`src/rtl/prog_loader_pkg.sv`:
```
// Shared definitions for the program image loader: FSM states, word format, defaults.
package prog_loader_pkg;

  localparam int DEFAULT_NUM_WORDS = 16;
  localparam int PROG_WORD_W       = 16;

  typedef enum logic [2:0] {
    IDLE,
    RX_HI,
    RX_LO,
    WRITE,
    CHECK,
    DONE,
    ERROR
  } ld_state_t;

  typedef struct packed {
    logic [7:0] hi;
    logic [7:0] lo;
  } prog_word_t;

endpackage

```
`src/rtl/prog_loader_if.sv`:
```
// Byte-stream, program-memory and status signals of the loader.
// master = byte source / memory / supervisor side, slave = prog_loader.
interface prog_loader_if
  import prog_loader_pkg::*;
#(
  parameter int ADDR_W = 4
) ();

  logic                   start;
  logic [7:0]             byte_in;
  logic                   byte_valid;
  logic                   byte_ready;
  logic                   mem_we;
  logic [ADDR_W-1:0]      mem_addr;
  logic [PROG_WORD_W-1:0] mem_wdata;
  logic                   cpu_rstn;
  logic                   busy;
  logic                   done;
  logic                   err;

  modport master (
    output start, byte_in, byte_valid,
    input  byte_ready, mem_we, mem_addr, mem_wdata, cpu_rstn, busy, done, err
  );

  modport slave (
    input  start, byte_in, byte_valid,
    output byte_ready, mem_we, mem_addr, mem_wdata, cpu_rstn, busy, done, err
  );

endinterface

```
`src/rtl/prog_checksum.sv`:
```
// Modulo-256 byte accumulator; sum updates one cycle after add_en, clear has priority.
// No backpressure: the caller decides which bytes count.
module prog_checksum (
  input  logic       clk,
  input  logic       rst,
  input  logic       clear,
  input  logic       add_en,
  input  logic [7:0] byte_in,
  output logic [7:0] sum
);

  always_ff @(posedge clk or posedge rst) begin
    if (rst) begin
      sum <= '0;
    end else if (clear) begin
      sum <= '0;
    end else if (add_en) begin
      sum <= sum + byte_in;
    end
  end

endmodule

```
`src/rtl/prog_loader.sv`:
```
// Streams a 2*NUM_WORDS byte image (high byte first) plus a checksum byte into program memory,
// one write cycle per word; byte_ready drops during WRITE and outside a load, so the source holds.
module prog_loader
  import prog_loader_pkg::*;
#(
  parameter int NUM_WORDS = DEFAULT_NUM_WORDS,
  parameter int ADDR_W    = 4
) (
  input  logic          clk,
  input  logic          rst,
  prog_loader_if.slave  bus
);

  localparam logic [ADDR_W-1:0] LAST_ADDR = ADDR_W'(NUM_WORDS - 1);

  ld_state_t         state;
  logic [ADDR_W-1:0] word_cnt;
  logic [7:0]        hi_byte;
  logic              ready_q;
  logic              we_q;
  logic [ADDR_W-1:0] addr_q;
  prog_word_t        wdata_q;
  logic              cpu_rstn_q;
  logic              busy_q;
  logic              done_q;
  logic              err_q;

  logic              xfer;
  logic              start_ok;
  logic              sum_add;
  logic [7:0]        sum;
  logic [7:0]        chk_total;

  assign xfer      = bus.byte_valid & ready_q;
  assign start_ok  = bus.start & ((state == IDLE) | (state == DONE) | (state == ERROR));
  assign sum_add   = xfer & ((state == RX_HI) | (state == RX_LO));
  // The trailing byte is chosen so that it brings the running sum to zero.
  assign chk_total = sum + bus.byte_in;

  prog_checksum u_checksum (
    .clk     (clk),
    .rst     (rst),
    .clear   (start_ok),
    .add_en  (sum_add),
    .byte_in (bus.byte_in),
    .sum     (sum)
  );

  // Outputs are updated on the transition into each state so they are plain flops.
  always_ff @(posedge clk or posedge rst) begin
    if (rst) begin
      state      <= IDLE;
      word_cnt   <= '0;
      hi_byte    <= '0;
      ready_q    <= 1'b0;
      we_q       <= 1'b0;
      addr_q     <= '0;
      wdata_q    <= '0;
      cpu_rstn_q <= 1'b0;
      busy_q     <= 1'b0;
      done_q     <= 1'b0;
      err_q      <= 1'b0;
    end else begin
      case (state)
        IDLE, DONE, ERROR: begin
          if (bus.start) begin
            state      <= RX_HI;
            word_cnt   <= '0;
            ready_q    <= 1'b1;
            cpu_rstn_q <= 1'b0;
            busy_q     <= 1'b1;
            done_q     <= 1'b0;
            err_q      <= 1'b0;
          end
        end
        RX_HI: begin
          if (xfer) begin
            hi_byte <= bus.byte_in;
            state   <= RX_LO;
          end
        end
        RX_LO: begin
          if (xfer) begin
            state   <= WRITE;
            ready_q <= 1'b0;
            we_q    <= 1'b1;
            addr_q  <= word_cnt;
            wdata_q <= '{hi: hi_byte, lo: bus.byte_in};
          end
        end
        WRITE: begin
          we_q    <= 1'b0;
          ready_q <= 1'b1;
          if (word_cnt == LAST_ADDR) begin
            state <= CHECK;
          end else begin
            word_cnt <= word_cnt + 1'b1;
            state    <= RX_HI;
          end
        end
        CHECK: begin
          if (xfer) begin
            ready_q <= 1'b0;
            busy_q  <= 1'b0;
            if (chk_total == 8'h00) begin
              state      <= DONE;
              done_q     <= 1'b1;
              cpu_rstn_q <= 1'b1;
            end else begin
              state <= ERROR;
              err_q <= 1'b1;
            end
          end
        end
        default: state <= IDLE;
      endcase
    end
  end

  assign bus.byte_ready = ready_q;
  assign bus.mem_we     = we_q;
  assign bus.mem_addr   = addr_q;
  assign bus.mem_wdata  = wdata_q;
  assign bus.cpu_rstn   = cpu_rstn_q;
  assign bus.busy       = busy_q;
  assign bus.done       = done_q;
  assign bus.err        = err_q;

endmodule

```
`src/flat_wrapper.sv`:
```
// flat-port wrapper written by rule: the top's interface ports become plain ports
module prog_loader_flat import prog_loader_pkg::*;
#(
  parameter int NUM_WORDS = DEFAULT_NUM_WORDS,
  parameter int ADDR_W    = 4
)
  (clk, rst, bus_start, bus_byte_in, bus_byte_valid, bus_byte_ready, bus_mem_we, bus_mem_addr, bus_mem_wdata, bus_cpu_rstn, bus_busy, bus_done, bus_err);
  prog_loader_if #(.ADDR_W(ADDR_W)) bus_i ();
  input  logic clk;
  input  logic rst;
  input wire logic [$bits(bus_i.start)-1:0] bus_start;
  input wire logic [$bits(bus_i.byte_in)-1:0] bus_byte_in;
  input wire logic [$bits(bus_i.byte_valid)-1:0] bus_byte_valid;
  output wire logic [$bits(bus_i.byte_ready)-1:0] bus_byte_ready;
  output wire logic [$bits(bus_i.mem_we)-1:0] bus_mem_we;
  output wire logic [$bits(bus_i.mem_addr)-1:0] bus_mem_addr;
  output wire logic [$bits(bus_i.mem_wdata)-1:0] bus_mem_wdata;
  output wire logic [$bits(bus_i.cpu_rstn)-1:0] bus_cpu_rstn;
  output wire logic [$bits(bus_i.busy)-1:0] bus_busy;
  output wire logic [$bits(bus_i.done)-1:0] bus_done;
  output wire logic [$bits(bus_i.err)-1:0] bus_err;
  assign bus_i.start = bus_start;
  assign bus_i.byte_in = bus_byte_in;
  assign bus_i.byte_valid = bus_byte_valid;
  assign bus_byte_ready = bus_i.byte_ready;
  assign bus_mem_we = bus_i.mem_we;
  assign bus_mem_addr = bus_i.mem_addr;
  assign bus_mem_wdata = bus_i.mem_wdata;
  assign bus_cpu_rstn = bus_i.cpu_rstn;
  assign bus_busy = bus_i.busy;
  assign bus_done = bus_i.done;
  assign bus_err = bus_i.err;
  prog_loader #(.NUM_WORDS(NUM_WORDS), .ADDR_W(ADDR_W)) u_core (.clk(clk), .rst(rst), .bus(bus_i));
endmodule
```
`config.mk`:
```
export PLATFORM = asap7
export DESIGN_NAME = prog_loader_flat
export DESIGN_NICKNAME = d
export VERILOG_FILES = /design/src/rtl/prog_loader_pkg.sv /design/src/rtl/prog_loader_if.sv /design/src/rtl/prog_checksum.sv /design/src/rtl/prog_loader.sv /design/src/flat_wrapper.sv
export SDC_FILE = /design/constraint.sdc
export NUM_CORES = 1
export LEC_CHECK = 0
export ABC_AREA = 1
export BUFFER_PORTS_ARGS = -buffer_cell BUFx2_ASAP7_75t_R
export CORE_MARGIN = 2
export CORE_UTILIZATION = 40
export CORNER = BC
export DETAILED_ROUTE_END_ITERATION = 10
export PLACE_DENSITY = 0.7
export SYNTH_ARGS = -nofsm -noshare
export SYNTH_HDL_FRONTEND = slang
export SYNTH_SLANG_ARGS = --single-unit
```
`constraint.sdc`:
```
# times in ps, capacitances in fF
create_clock -name clk -period 550 [get_ports clk]
set_input_delay 27.5 -clock clk [delete_from_list [all_inputs] [get_ports clk]]
set_output_delay 27.5 -clock clk [all_outputs]
set_load 1 [all_outputs]
```
Word level (Yosys, flattened, before mapping)

Cells that the tools add are included.

Add/subtract/negate cells: 2
$mul: 0
Div/mod/pow operators: 0
$lt $le $gt $ge: 0
Equality and inequality tests: 15
Shift operators: 0
Multiplexer cells: 25
Bitwise logic cells: 6
Reduce and logical (&&, ||, !) cells: 18

Operator list:

| kind                  | number |
|---|---|
| $mux W8               | 2 |
| $mux W3               | 5 |
| $pmux W3 S5           | 1 |
| $reduce_and A4 Y1     | 3 |
| $ne A2 B1 Y1 const B  | 5 |
| $eq A3 B3 Y1 const B  | 3 |
| $reduce_and A3 Y1     | 3 |
| $add A8 B8 Y8         | 1 |
| $logic_not A8 Y1      | 1 |
| $mux W1               | 8 |
| $mux W4               | 2 |
| $pmux W1 S2           | 4 |
| $pmux W4 S2           | 1 |
| $reduce_bool A2 Y1    | 4 |
| $eq A3 B2 Y1 const B  | 2 |
| $ne A2 B2 Y1 const B  | 3 |
| $reduce_and A2 Y1     | 3 |
| $add A4 B1 Y4 const B | 1 |
| $eq A4 B4 Y1 const B  | 1 |
| $and A1 B1 Y1         | 3 |
| $eq A3 B1 Y1 const B  | 1 |
| $logic_not A3 Y1      | 1 |
| $or A1 B1 Y1          | 3 |
| $pmux W1 S3           | 1 |
| other kinds (4)       | 4 |

Register bits after elaboration: 48
Latch bits: 0
RAM bits: 0
Memory bits (read-only): 0
Output and inout port bits: 26
Word-level logic and storage cells: 78
Memories kept: 0

Logic depth before layout (Yosys ltp)

Gate-level depths: netlist (run 1).

Depth in word-level cells: 5
Depth in mapped cells: 12

Modules after synthesis

Synthesis (run 1) repeated with hierarchy kept, for this count alone.

Cells, all modules: 387
Area, all modules: 49.091 um^2

By module, submodules not included:

| module        | instances | cells each | area each (um^2) | sequential area each (um^2) |
|---|---|---|---|---|
| prog_loader   | 1         | 291        | 37.485           | 15.163 |
| prog_checksum | 1         | 96         | 11.606           | 3.033 |

Least setup slack after synthesis (run 1)

No wires, ideal clock.

Path kind: reg-to-reg
From: register u_core.u_checksum.sum[1]
To: register u_core.err_q, in the netlist u_core.bus.err
Data arrival time: 202.8 ps
Required time: 534.9 ps
Slack: 332.1 ps
Stages on the path, launching flop included: 12
Path buffers: 0
Path through: DFFASRHQNx1 INVx2 FAx1 INVx1 NAND2x2 NOR2x1 OAI21x1 XOR2x1 NOR2x1 INVx1 OAI21x1 OAI21x1

Word-level cells in the longest chain between the ends: 4

RTL lines:

| item                        | RTL line            | text |
|---|---|---|
| from (decl)                 | prog_checksum.sv:9  | `output logic [7:0] sum` |
| from (signal assigned)      | prog_checksum.sv:18 | `sum <= sum + byte_in;` |
| $add A8 B8 Y8               | prog_loader.sv:38   | `assign chk_total = sum + bus.byte_in;` |
| $logic_not A8 Y1            | prog_loader.sv:105  | `if (chk_total == 8'h00) begin` |
| $ne A2 B2 Y1 (no line)      | n/a                 |  |
| $reduce_and A4 Y1 (no line) | n/a                 |  |
| to (signal assigned)        | prog_loader.sv:62   | `err_q <= 1'b0;` |
| to (signal assigned)        | prog_loader.sv:73   | `err_q <= 1'b0;` |
| to (signal assigned)        | prog_loader.sv:111  | `err_q <= 1'b1;` |
| to (decl)                   | prog_loader.sv:26   | `logic err_q;` |

No other way between the ends.
A chain may end at the register's enable or synchronous reset.

Final worst setup path (run 1)

From: register u_core.u_checksum.sum[1]
To: register u_core.state[1]

Word-level cells in the longest chain between the ends: 5

RTL lines:

| item                 | RTL line           | text |
|---|---|---|
| $add A8 B8 Y8        | prog_loader.sv:38  |  |
| $logic_not A8 Y1     | prog_loader.sv:105 |  |
| $mux W2              | prog_loader.sv:105 |  |
| $mux W3              | prog_loader.sv:102 | `if (xfer) begin` |
| $pmux W3 S5          | prog_loader.sv:64  | `case (state)` |
| to (signal assigned) | prog_loader.sv:67  | `state <= RX_HI;` |
| to (signal assigned) | prog_loader.sv:106 | `state <= DONE;` |
| to (signal assigned) | prog_loader.sv:110 | `state <= ERROR;` |
| to (decl)            | prog_loader.sv:16  | `ld_state_t state;` |

No other way between the ends. The select of a mux whose other input is x is not followed.

==> results.ini, run 1 <==
[placed_design]
gp_congestion = 0.5426
dp_hpwl_um = 601.4
place_area_sq_um = 49.12
numPortBuffers = 37

[detailed_routing]
postRouteWirelength_um = 770
route.antenna.remaining_nets = 0
routed_wire_length_per_instance_um = 1.601
routed-via-count = 2811
remaining_drc_errors = 0
initialDrtViolationCount = 63
first_pass_iters = 4
route.detailed.vias_per_inst = 5.844

[clocking]
clkSlewWorstSetupHoldPaths_ps = 34
cts_buffers = 5
h_tree_lvls = 2
cts.repair_timing.setup_buffer_count = 0
tritoncts = built
clock-root-buffer = BUFx2
cts_max_path_buffers = 2
skew_pair_late_insertion_delay_ps = 43
tritoncts_num_sinks = 48

[finish]
commonest_non_fill_non_tap_cells_in_the_layout = INVx1 (53), DFFASRHQNx1 (48), TIEHIx1 (48)
finish.net_count = 420
antenna_cells = 0
area_growth_pct = 15.97
layout.cells.most_common = INVx1
final_area_sq_um = 49.98
finish.utilization_pct = 48.51
drive_gt1_share_pct = 24.82

[power]
power_frac_clock_pct = 9.1
power.sequential.fraction_pct = 33.5
cellPowerDensity_mw_per_mm2 = 15110
power.switching_fraction_pct = 42.46
net-switching-power_mw = 0.3206
power_report.internal_total_mw = 0.4345
leakage_nw = 24.36
comb_power_share_pct = 57.4
max-vdd-ir-drop_mv = 3.871

[timing]
setup_viol = 0
timing.final.max_slew_violations = 0
time_the_worst_path_needs_with_i_o_delays_and_setup_ps = 238.7
hold_violations = 0
slew_hr_pct = 57.38
tcrit_tclk_final_pct = 43.39
setup-tns-final_ps = 0
grt_setup_unrepaired = false
timing.fmax_mhz = 4190
worst_slew_pin_slew_ps = 136.4
skew_ps = 4.702

[die]
rows = 37
chipHeight_um = 14.38
core_area_sq_um = 103.0
fp.dieW_um = 14.38
floorplan.die_area_sq_um = 206.8
initial_core_util_pct = 41.83
ioPinCount = 38

[yosys]
yosys.cell_types.count = 32
synthesized_area_per_cell_sq_um = 0.1334
ys.warnings.count = 1
seq_area_frac_synth_pct = 42.22
ys_seq_elements = 48
synthesis.area_sq_um = 43.10
yosysTopAreaCellShare_pct = 42.22
postSynthCellCount = 323
yosys-top-cells-area = DFFASRHQNx1 (42%), NAND2x1 (7.7%), NOR2x1 (5.9%), AO21x1 (5.7%), INVx1 (5.4%)
synth_top_area_cell = DFFASRHQNx1

[critical_path]
cp_data_required_time_ps = 580
worst_setup_path_end_kind = register
timing.rr.start = u_core.u_checksum.sum[1]
worst_setup_path_start_kind = register
regToRegSetupSlack_ps = 311
ff2ff_path_depth = 11
r2r-end = u_core.state[1]
timing_worst_setup_path_type = reg -> reg
crit_arrival_ps = 268
critPathMaxFanout = 4

[hold_path]
worst_hold_path.endpoint = u_core.hi_byte[2]
hold_path_startpoint = bus_byte_in[2]
holdPathStages = 2
worst_hold_path_type = in -> reg

[job]
timing.max_cap.violations = 0

[global_routing]
global_route_wire_length_before_repair_um = 1280
global_router_s_overall_resource_usage_pct = 4.607
grt_pass1_vias = 2644
grt-ovfl-total = 0
grt_max_degree = 29

[run_status]
status = finished, final reports clean

[registers in the layout (all words and copies together), names as in the netlist, 3 cells and up]
signal,count
u_core.hi_byte,8
u_core.bus.mem_wdata,16
u_core.state,3
u_core.word_cnt,4
u_core.u_checksum.sum,8
u_core.bus.mem_addr,4
[metrics by stage]
step	setup slack [ps]	cells	power (mW)	hold slack, ps
finish	311.3	481	0.7551	3.662
global route	299.5	481	0.7873	0.3603
CTS	312.7	481	0.7615	1.965
detailed placement	319.6	471	0.6933	43.39
global placement	324.2	471	0.6885	43.26
floorplan	332.1	370	0.6271	27.71
[worst max-delay path, cell delays in order, from the launching register on]
cell,delay (ps)
DFFASRHQNx1,56
INVx2,16
FAx1,27
INVx1,20
NAND2x2,15
NOR2x1,10
OAI21x1,13
XOR2x1,19
NOR2x1,16
INVx1,10
OAI21x1,11
AOI21x1,10
[synthesized netlist by cell type]
master and n:
BUFx6f 2, INVx1 53, XNOR2x1 2, NOR2x1 29, AOI211x1 1, NAND3x1 3
AND4x1 1, AO21x2 1, OAI21x1 13, DFFASRHQNx1 48, AND2x4 2, TIEHIx1 1
AOI21x1 9, AND3x1 19, FAx1 2, OA21x2 16, INVx2 7, XOR2x2 7
XOR2x1 3, AND3x2 1, BUFx3 2, XNOR2x2 3, BUFx2 7, OR3x1 1
NAND2x1 38, INVx3 2, NOR3x1 1, AO32x1 7, NAND2x2 4, AND2x2 7
AO21x1 28, NOR2x2 3
[power groups by stage]
stage,clock network [mW],registers [mW],logic (mW)
final,0.0690,0.253,0.434
after global routing,0.0739,0.256,0.457
after CTS,0.0707,0.253,0.438
after detailed placement,0,0.257,0.436
after global placement,0,0.256,0.432
after floorplan,0,0.254,0.373
[layout make-up]
cell class	count	area, sq um
Fill cell	542	53.06
Multi-Input combinational cell	201	21.01
Sequential cell	48	18.20
Timing Repair Buffer	40	2.931
Inverter	62	2.872
Tap cell	74	2.158
Tie cell	48	2.100
Clock buffer	6	0.5395
Clock inverter	2	0.1750
[cells by family (layout without fill, tap and decap cells)]
logic type      Yosys count  in the layout  synth area share, %
simple gates            109            109                24.09
other cells               1             48               0.1015
flops                    48             48                42.22
xor+xnor                 15             15                5.751
fa+ha+maj                 2              2               0.9472
buf+inv                  73            110                8.931
compound gates           75             75                17.96
[worst max-delay path by stage]
stage,from,cells after the start,endpoint
after floorplan,u_core.u_checksum.sum[1],11,u_core.bus.err
after global placement,u_core.u_checksum.sum[1],11,u_core.bus.err
after detailed placement,u_core.u_checksum.sum[0],11,u_core.bus.err
after CTS,u_core.u_checksum.sum[1],11,u_core.bus.err
after global routing,u_core.u_checksum.sum[0],11,u_core.state[1]
final,u_core.u_checksum.sum[1],11,u_core.state[1]
[repair_timing]
action	4_1_cts	5_1_grt
endpoints found under the hold margin	2	0
resized for setup	0	0
hold buffers	2	0
[metal layers]
| metal | track usage [%] | wire length (um) | vias up |
|---|---|---|---|
| M1 | - | - | 1118 |
| M2 | 10.77 | 317 | 1523 |
| M3 | 8.973 | 364 | 135 |
| M4 | 1.276 | 57 | 35 |
| M5 | 1.477 | 31 | 0 |
| M6 | 0 | 0 | 0 |
| M7 | 0 | 0 | - |
(Power assumes the default switching activity.)
==> inputs of run 2 (changes only) <==
PLACE_DENSITY = 0.72   (was 0.7)
clock period = 200 ps   (was 550 ps; I/O delays follow)
==> run 2 against run 1 <==
Against the previous run: the flow now finishes with violations (negative setup slack); final cell count up 8.9%; final area grew 7.6%; sequential share of layout area is 2.6 points lower; maximum frequency grew 8.6%; count of clock-buffer cells in the layout did not move; flip-flop and latch count unchanged; die area is the same; register-to-register slack got worse by 330 ps; critical path type unchanged; critical endpoint unchanged; largest cell class unchanged.
==> results.ini, run 2 (same netlist as run 1, synthesis figures left out) <==
[clocking]
skew_pair_late_insertion_delay_ps = 42  ; was 43 ps
cts_buffers = 5  ; unchanged
tritoncts = built  ; unchanged
h_tree_lvls = 2  ; unchanged
clkSlewWorstSetupHoldPaths_ps = 31  ; was 34 ps
tritoncts_num_sinks = 48  ; unchanged
cts_max_path_buffers = 2  ; unchanged
clock-root-buffer = BUFx2  ; unchanged

[job]
timing.max_cap.violations = 0  ; unchanged

[detailed_routing]
first_pass_iters = 4  ; unchanged
postRouteWirelength_um = 820  ; was 770 um
routed-via-count = 3043  ; was 2811
route.detailed.vias_per_inst = 5.807  ; was 5.844
routed_wire_length_per_instance_um = 1.565  ; was 1.601 um
remaining_drc_errors = 0  ; unchanged
initialDrtViolationCount = 126  ; was 63
route.antenna.remaining_nets = 0  ; unchanged

[die]
rows = 37  ; unchanged
core_area_sq_um = 103.0  ; unchanged
ioPinCount = 38  ; unchanged
initial_core_util_pct = 41.83  ; unchanged
floorplan.die_area_sq_um = 206.8  ; unchanged
chipHeight_um = 14.38  ; unchanged
fp.dieW_um = 14.38  ; unchanged

[timing]
final.hold.worst_slack_ps = 1.837  ; was 3.662 ps
tcrit_tclk_final_pct = 109.9  ; was 43.39%
hold_violations = 0  ; unchanged
setup_viol = 4  ; was 0
grt_setup_unrepaired = true  ; was false
time_the_worst_path_needs_with_i_o_delays_and_setup_ps = 219.7  ; was 238.7 ps
worst_slew_pin_slew_ps = 123.8  ; was 136.4 ps
slack_of_the_critical_path_ps = -19.71  ; was 311.3 ps
timing.final.max_slew_violations = 0  ; unchanged
skew_ps = 4.358  ; was 4.702 ps
timing.fmax_mhz = 4551  ; was 4190 MHz
slew_hr_pct = 61.33  ; was 57.38%

[finish]
filler_cell_count = 544  ; was 542
antenna_cells = 0  ; unchanged
layout.cells.most_common = BUFx2  ; was INVx1
area_growth_pct = 24.76  ; was 15.97%
finish.utilization_pct = 52.19  ; was 48.51%
commonest_non_fill_non_tap_cells_in_the_layout = BUFx2 (56), INVx1 (52), DFFASRHQNx1 (48), TIEHIx1 (48), NAND2x1 (38)  ; was INVx1 (53), DFFASRHQNx1 (48), TIEHIx1 (48)
largest_register_ffs = 16  ; unchanged
finish.net_count = 464  ; was 420
finish.cell_count_without_fillers = 524  ; was 481
final_area_sq_um = 53.77  ; was 49.98 sq um
drive_gt1_share_pct = 32.44  ; was 24.82%

[critical_path]
worst_setup_path_end_kind = register  ; unchanged
critPathMaxFanout = 2  ; was 4
cp_data_required_time_ps = 228  ; was 580 ps
timing_worst_setup_path_type = reg -> reg  ; unchanged
worst_setup_path_start_kind = register  ; unchanged
crit_arrival_ps = 248  ; was 268 ps

[power]
net-switching-power_mw = 0.9142  ; was 0.3206 mW
max-vdd-ir-drop_mv = 11.68  ; was 3.871 mV
power_frac_clock_pct = 8.0  ; was 9.1%
power.sequential.fraction_pct = 30.3  ; was 33.5%
cellPowerDensity_mw_per_mm2 = 41850  ; was 15110 mW/mm^2
leakage_nw = 27.69  ; was 24.36 nW
power.switching_fraction_pct = 40.63  ; was 42.46%
comb_power_share_pct = 61.8  ; was 57.4%
power_report.internal_total_mw = 1.336  ; was 0.4345 mW

[run_status]
status = complete, but fails checks  ; was finished, final reports clean
violations = negative setup slack

[global_routing]
global_router_s_overall_resource_usage_pct = 4.853  ; was 4.607%
grt_pass1_vias = 2842  ; was 2644
grt-ovfl-total = 0  ; unchanged
global_route_wire_length_before_repair_um = 1364  ; was 1280 um
grt_max_degree = 49  ; was 29

[placed_design]
placedCellCount = 493  ; was 471
gp_congestion = 0.5886  ; was 0.5426
place_area_sq_um = 51.10  ; was 49.12 sq um
detailedPlace.worstSlack_ps = -15.94  ; was 319.6 ps
dp_hpwl_um = 642.6  ; was 601.4 um
numPortBuffers = 37  ; unchanged

[hold_path]
worst_hold_path_type = in -> reg  ; unchanged

-- run 2: area by class of cell --
class / instances / area, sq um / area share (%)
timing repair buffer: 84 / 6.721 / 12.50
multi-input combinational: 201 / 21.02 / 39.10
tie: 48 / 2.100 / 3.905
clock buffer: 6 / 0.5395 / 1.003
clock inverter: 1 / 0.1021 / 0.1898
sequential: 48 / 18.20 / 33.84
inverter: 62 / 2.931 / 5.450
tap: 74 / 2.158 / 4.013
-- run 2: worst paths after layout --
| path | start | end | slack [ps] | depth (start not counted) |
|---|---|---|---|---|
| setup / recovery | u_core.u_checksum.sum[0] | u_core.state[1] | -20 | 11 |
| hold / removal | bus_byte_in[3] | u_core.hi_byte[3] | 2 | 3 |
| setup reg to reg | u_core.u_checksum.sum[0] | u_core.state[1] | -20 | 11 |
| hold reg to reg | u_core.bus.mem_addr[0] | u_core.bus.mem_addr[0] | 48 | 2 |
| max in group asynchronous | rst | u_core.u_checksum.sum[2] | 158 | 4 |
| min in group asynchronous | rst | u_core.bus.byte_ready | 3 | 4 |
-- run 2: repair_timing --
item	4_1_cts	5_1_grt
endpoints found under the setup margin	5	17
setup buffers	3	7
endpoints found under the hold margin	31	2
pin swaps	2	5
hold buffers	12	2
resized for setup	1	4
-- run 2: worst max-delay path, stage by stage, from the launching register on --
cell         delay (ps)
DFFASRHQNx1          53
NOR2x2               12
FAx1                 21
INVx1                21
NAND2x2              13
NOR2x1               10
OAI21x1              12
XOR2x1               19
NOR2x1               13
INVx1                10
OAI21x1              11
AOI21x1              10
-- run 2: per-stage QoR --
step | TNS, ps | total power, mW
after floorplan | -40.18 | 1.723
after global placement | -38.30 | 1.993
after detailed placement | -60.26 | 2.007
after CTS | -65.34 | 2.216
after global routing | -100.2 | 2.346
final | -64.42 | 2.250
-- run 2: power by group through the flow --
stage | registers, mW | logic, mW | clock network [mW]
3_5_place_dp | 0.699 | 1.31 | 0
4_1_cts | 0.689 | 1.35 | 0.182
3_3_place_gp | 0.697 | 1.30 | 0
2_1_floorplan | 0.698 | 1.03 | 0
5_1_grt | 0.690 | 1.46 | 0.192
6_report | 0.681 | 1.39 | 0.179
-- run 2: metal layers --
metal	vias to the layer above	global-route usage (%)	routed length, um	share of wire (%)
M7	-	0	0	0
M3	154	9.602	388	47
M1	1204	-	-	-
M2	1667	11.13	331	40
M6	0	0	0	0
M5	0	1.247	22	2.7
M4	18	1.670	78	9.5
==> inputs of run 3 (changes only) <==
ABC_AREA = default   (was 1)
==> run 3 against run 2 <==
Against the previous run: the run still ends with negative setup slack unresolved; power increased by 1.3%; setup slack got worse by 24 ps; combinational power about the same; utilization increased by 2.5 points; register-to-register slack got worse by 24 ps; flip-flop and latch count unchanged; global-route usage increased by 0.12 points; largest cell class unchanged; highest routed layer unchanged.
==> results.ini, run 3 <==
[yosys]
async_flop_share_pct = 100.0  ; unchanged
postSynthCellCount = 297  ; was 323
seq_area_frac_synth_pct = 43.71  ; was 42.22%
synthesized_area_per_cell_sq_um = 0.1402  ; was 0.1334 sq um
synth.cells.most_frequent = DFFASRHQNx1 (48), INVx1 (42), NAND2x1 (34)  ; was INVx1 (53), DFFASRHQNx1 (48), NAND2x1 (38)
synth_compound_gate_area_share_pct = 21.05  ; was 17.96%
yosysTopAreaCellShare_pct = 43.71  ; was 42.22%
post_synth_and_or_nand_nor_area_fraction_pct = 19.37  ; was 24.09%
synth-adder-area-share_pct = 2.242  ; was 0.9472%
ys_dominant_reg_cell = DFFASRHQNx1  ; unchanged
ys_seq_elements = 48  ; unchanged
dominant_combinational_cell_family_by_area_after_synthesis = compound AO/OA/AOI/OAI gates  ; was simple AND/OR/NAND/NOR gates
synthesis.area_sq_um = 41.63  ; was 43.10 sq um
yosys.cell_count.top_type = DFFASRHQNx1  ; was INVx1
synth_top_area_cell = DFFASRHQNx1  ; unchanged
synth_xor_area_share_pct = 5.919  ; was 5.751%
yosys-top-cells-area = DFFASRHQNx1 (44%), OA21x2 (7.8%), NAND2x1 (7.1%), INVx1 (4.4%), AO21x1 (3.8%)  ; was DFFASRHQNx1 (42%), NAND2x1 (7.7%), NOR2x1 (5.9%), AO21x1 (5.7%), INVx1 (5.4%)
yosys.cell_types.count = 37  ; was 32
ys.warnings.count = 1  ; unchanged

[clocking]
h_tree_lvls = 2  ; unchanged
skew_pair_late_insertion_delay_ps = 43  ; was 42 ps
clock-root-buffer = BUFx2  ; unchanged
clkSlewWorstSetupHoldPaths_ps = 34  ; was 31 ps
tritoncts = built  ; unchanged
tritoncts_num_sinks = 48  ; unchanged
cts_buffers = 5  ; unchanged
cts_max_path_buffers = 2  ; unchanged

[critical_path]
cp_slowest_cell = DFFASRHQNx1  ; unchanged
critical_path.most_common_cell = MAJx2
worst_setup_path_end_kind = register  ; unchanged
crit_arrival_ps = 274  ; was 248 ps
r2r-end = u_core.bus.cpu_rstn  ; was u_core.state[1]
regToRegSetupSlack_ps = -44  ; was -20 ps
ff2ff_path_depth = 9  ; was 11
cpPeakStageDelay_ps = 50  ; was 53 ps
timing_worst_setup_path_type = reg -> reg  ; unchanged
worst_setup_path_start_kind = register  ; unchanged
cp_data_required_time_ps = 230  ; was 228 ps
timing.rr.start = u_core.u_checksum.sum[0]  ; unchanged
timing.critical_path.cells = INVx2 > AND2x4 > FAx1 > MAJx2 > MAJx2 > XOR2x1 > AND5x2 > AND4x2 > OA211x2  ; was NOR2x2 > FAx1 > INVx1 > NAND2x2 > NOR2x1 > OAI21x1 > XOR2x1 > NOR2x1 > INVx1 > OAI21x1 > AOI21x1
critPathMaxFanout = 3  ; was 2

[global_routing]
global_router_s_overall_resource_usage_pct = 4.972  ; was 4.853%
grt_max_degree = 49  ; unchanged
grt_pass1_vias = 2766  ; was 2842
grt-ovfl-total = 0  ; unchanged
global_route_wire_length_before_repair_um = 1322  ; was 1364 um

[placed_design]
place_area_sq_um = 51.18  ; was 51.10 sq um
gp_congestion = 0.5406  ; was 0.5886
dp_hpwl_um = 609.3  ; was 642.6 um
numPortBuffers = 37  ; unchanged
detailedPlace.worstSlack_ps = -46.96  ; was -15.94 ps

[timing]
final.hold.worst_slack_ps = 0.6159  ; was 1.837 ps
timing.fmax_mhz = 4100  ; was 4551 MHz
tcrit_tclk_final_pct = 121.9  ; was 109.9%
grt_setup_unrepaired = true  ; unchanged
worst_slew_pin_slew_ps = 123.0  ; was 123.8 ps
slew_hr_pct = 61.55  ; was 61.33%
slack_of_the_critical_path_ps = -43.89  ; was -19.71 ps
hold_violations = 0  ; unchanged
skew_ps = 5.226  ; was 4.358 ps
timing.final.max_slew_violations = 0  ; unchanged
time_the_worst_path_needs_with_i_o_delays_and_setup_ps = 243.9  ; was 219.7 ps
setup_viol = 22  ; was 4

[die]
ioPinCount = 38  ; unchanged
fp.dieW_um = 14.20  ; was 14.38 um
rows = 37  ; unchanged
core_area_sq_um = 100.9  ; was 103.0 sq um
initial_core_util_pct = 41.26  ; was 41.83%
chipHeight_um = 14.20  ; was 14.38 um
floorplan.die_area_sq_um = 201.7  ; was 206.8 sq um

[power]
max-vdd-ir-drop_mv = 12.24  ; was 11.68 mV
cellPowerDensity_mw_per_mm2 = 41320  ; was 41850 mW/mm^2
leakage_nw = 31.99  ; was 27.69 nW

[detailed_routing]
first_pass_iters = 2  ; was 4
wl_m4_um = 66  ; was 78 um
routed-via-count = 3059  ; was 3043
routed_wire_length_per_instance_um = 1.590  ; was 1.565 um
m2_length_um = 312  ; was 331 um
detailroute.wirelength.m3_um = 413  ; was 388 um
postRouteWirelength_um = 819  ; was 820 um
initialDrtViolationCount = 54  ; was 126
remaining_drc_errors = 0  ; unchanged
route.antenna.remaining_nets = 0  ; unchanged
route.detailed.vias_per_inst = 5.940  ; was 5.807

[finish]
multiInputGateArea_sq_um = 20.82  ; was 21.02 sq um
drive_gt1_share_pct = 46.03  ; was 32.44%
finish.net_count = 454  ; was 464
storage_cell_area_sq_um = 18.20  ; unchanged
antenna_cells = 0  ; unchanged
largest_register_ffs = 16  ; unchanged
area_growth_pct = 32.61  ; was 24.76%
filler_cell_count = 510  ; was 544
layout.cells.most_common = BUFx2  ; unchanged
commonest_non_fill_non_tap_cells_in_the_layout = BUFx2 (58), DFFASRHQNx1 (48), TIEHIx1 (48)  ; was BUFx2 (56), INVx1 (52), DFFASRHQNx1 (48), TIEHIx1 (48), NAND2x1 (38)
final_area_sq_um = 55.20  ; was 53.77 sq um

[hold_path]
worst_hold_path_type = in -> async  ; was in -> reg

[run_status]
status = complete, but fails checks  ; unchanged
violations = negative setup slack  ; unchanged

[job]
timing.max_cap.violations = 0  ; unchanged

[run 3: changes by cell type after synthesis, moves of 8 or more]
cell / change
NOR2x1: -25
OA21x2: +16
INVx1: -11
AO21x1: -10
OR3x1: +9
OA211x2: +8
[run 3: kinds of logic after synthesis]
group                    after synthesis
AND/OR/NAND/NOR                       87
AO/OA/AOI/OAI                         80
buffers and inverters                 60
flip-flops                            48
XOR/XNOR                              15
adder cells (fa/ha/maj)                6
other                                  1
[run 3: stage by stage]
stage	cells	util (%)	total power, mW	setup TNS, ps
after floorplan	344	-	1.657	-176.2
after global placement	480	50.73	1.989	-205.0
after detailed placement	480	50.73	2.007	-230.0
after CTS	506	52.87	2.215	-211.3
after global routing	515	54.72	2.368	-395.1
final	515	54.72	2.281	-279.3
[run 3: worst max path at each step]
| stage | from | endpoint | slack [ps] | cells after the start |
|---|---|---|---|---|
| finish | u_core.u_checksum.sum[0] | u_core.bus.cpu_rstn | -44 | 9 |
| global route | u_core.u_checksum.sum[0] | u_core.bus.cpu_rstn | -51 | 9 |
| CTS | u_core.u_checksum.sum[0] | u_core.bus.cpu_rstn | -45 | 9 |
| detailed placement | u_core.u_checksum.sum[0] | u_core.bus.cpu_rstn | -47 | 9 |
| global placement | u_core.u_checksum.sum[0] | u_core.bus.cpu_rstn | -43 | 9 |
| floorplan | u_core.u_checksum.sum[0] | u_core.bus.cpu_rstn | -44 | 9 |
[run 3: area by class of cell]
type	count	share of cell area, %
Timing Repair Buffer	102	16.22
Multi-Input combinational cell	188	37.72
Tie cell	48	3.803
Sequential cell	48	32.96
Tap cell	74	3.909
Inverter	47	4.041
Clock buffer	7	1.215
Clock inverter	1	0.1321
[run 3: worst max-delay path: cells and delay by family, from the launching register on]
kind | cells | cell delay (ps)
AO/OA/AOI/OAI | 1 | 20
adder cells (fa/ha/maj) | 3 | 66
AND/OR/NAND/NOR | 3 | 71
buffers and inverters | 1 | 9
XOR/XNOR | 1 | 16
flip-flops | 1 | 50
[run 3: metal layers]
metal	vias to the layer above	global-route usage, %	part of all wire (%)
M2	1690	11.43	38
M6	0	0	0
M7	-	0	0
M5	0	1.484	3.2
M4	24	1.092	8.1
M1	1197	-	-
M3	148	10.15	50
[run 3: power breakdown]
| group | leakage, nW | internal [mW] | switching (mW) |
|---|---|---|---|
| registers | 5.66 | 0.582 | 0.105 |
| logic | 25.8 | 0.771 | 0.627 |
| clock network | 0.538 | 0.0775 | 0.118 |
| total | 32.0 | 1.43 | 0.850 |
[run 3: timing repair]
action,4_1_cts,5_1_grt
hold endpoints to repair,32,0
pin swaps,9,13
hold buffers,15,0
setup endpoints to repair,9,18
gates cloned,0,0
resized for setup,1,23
setup buffers,3,11
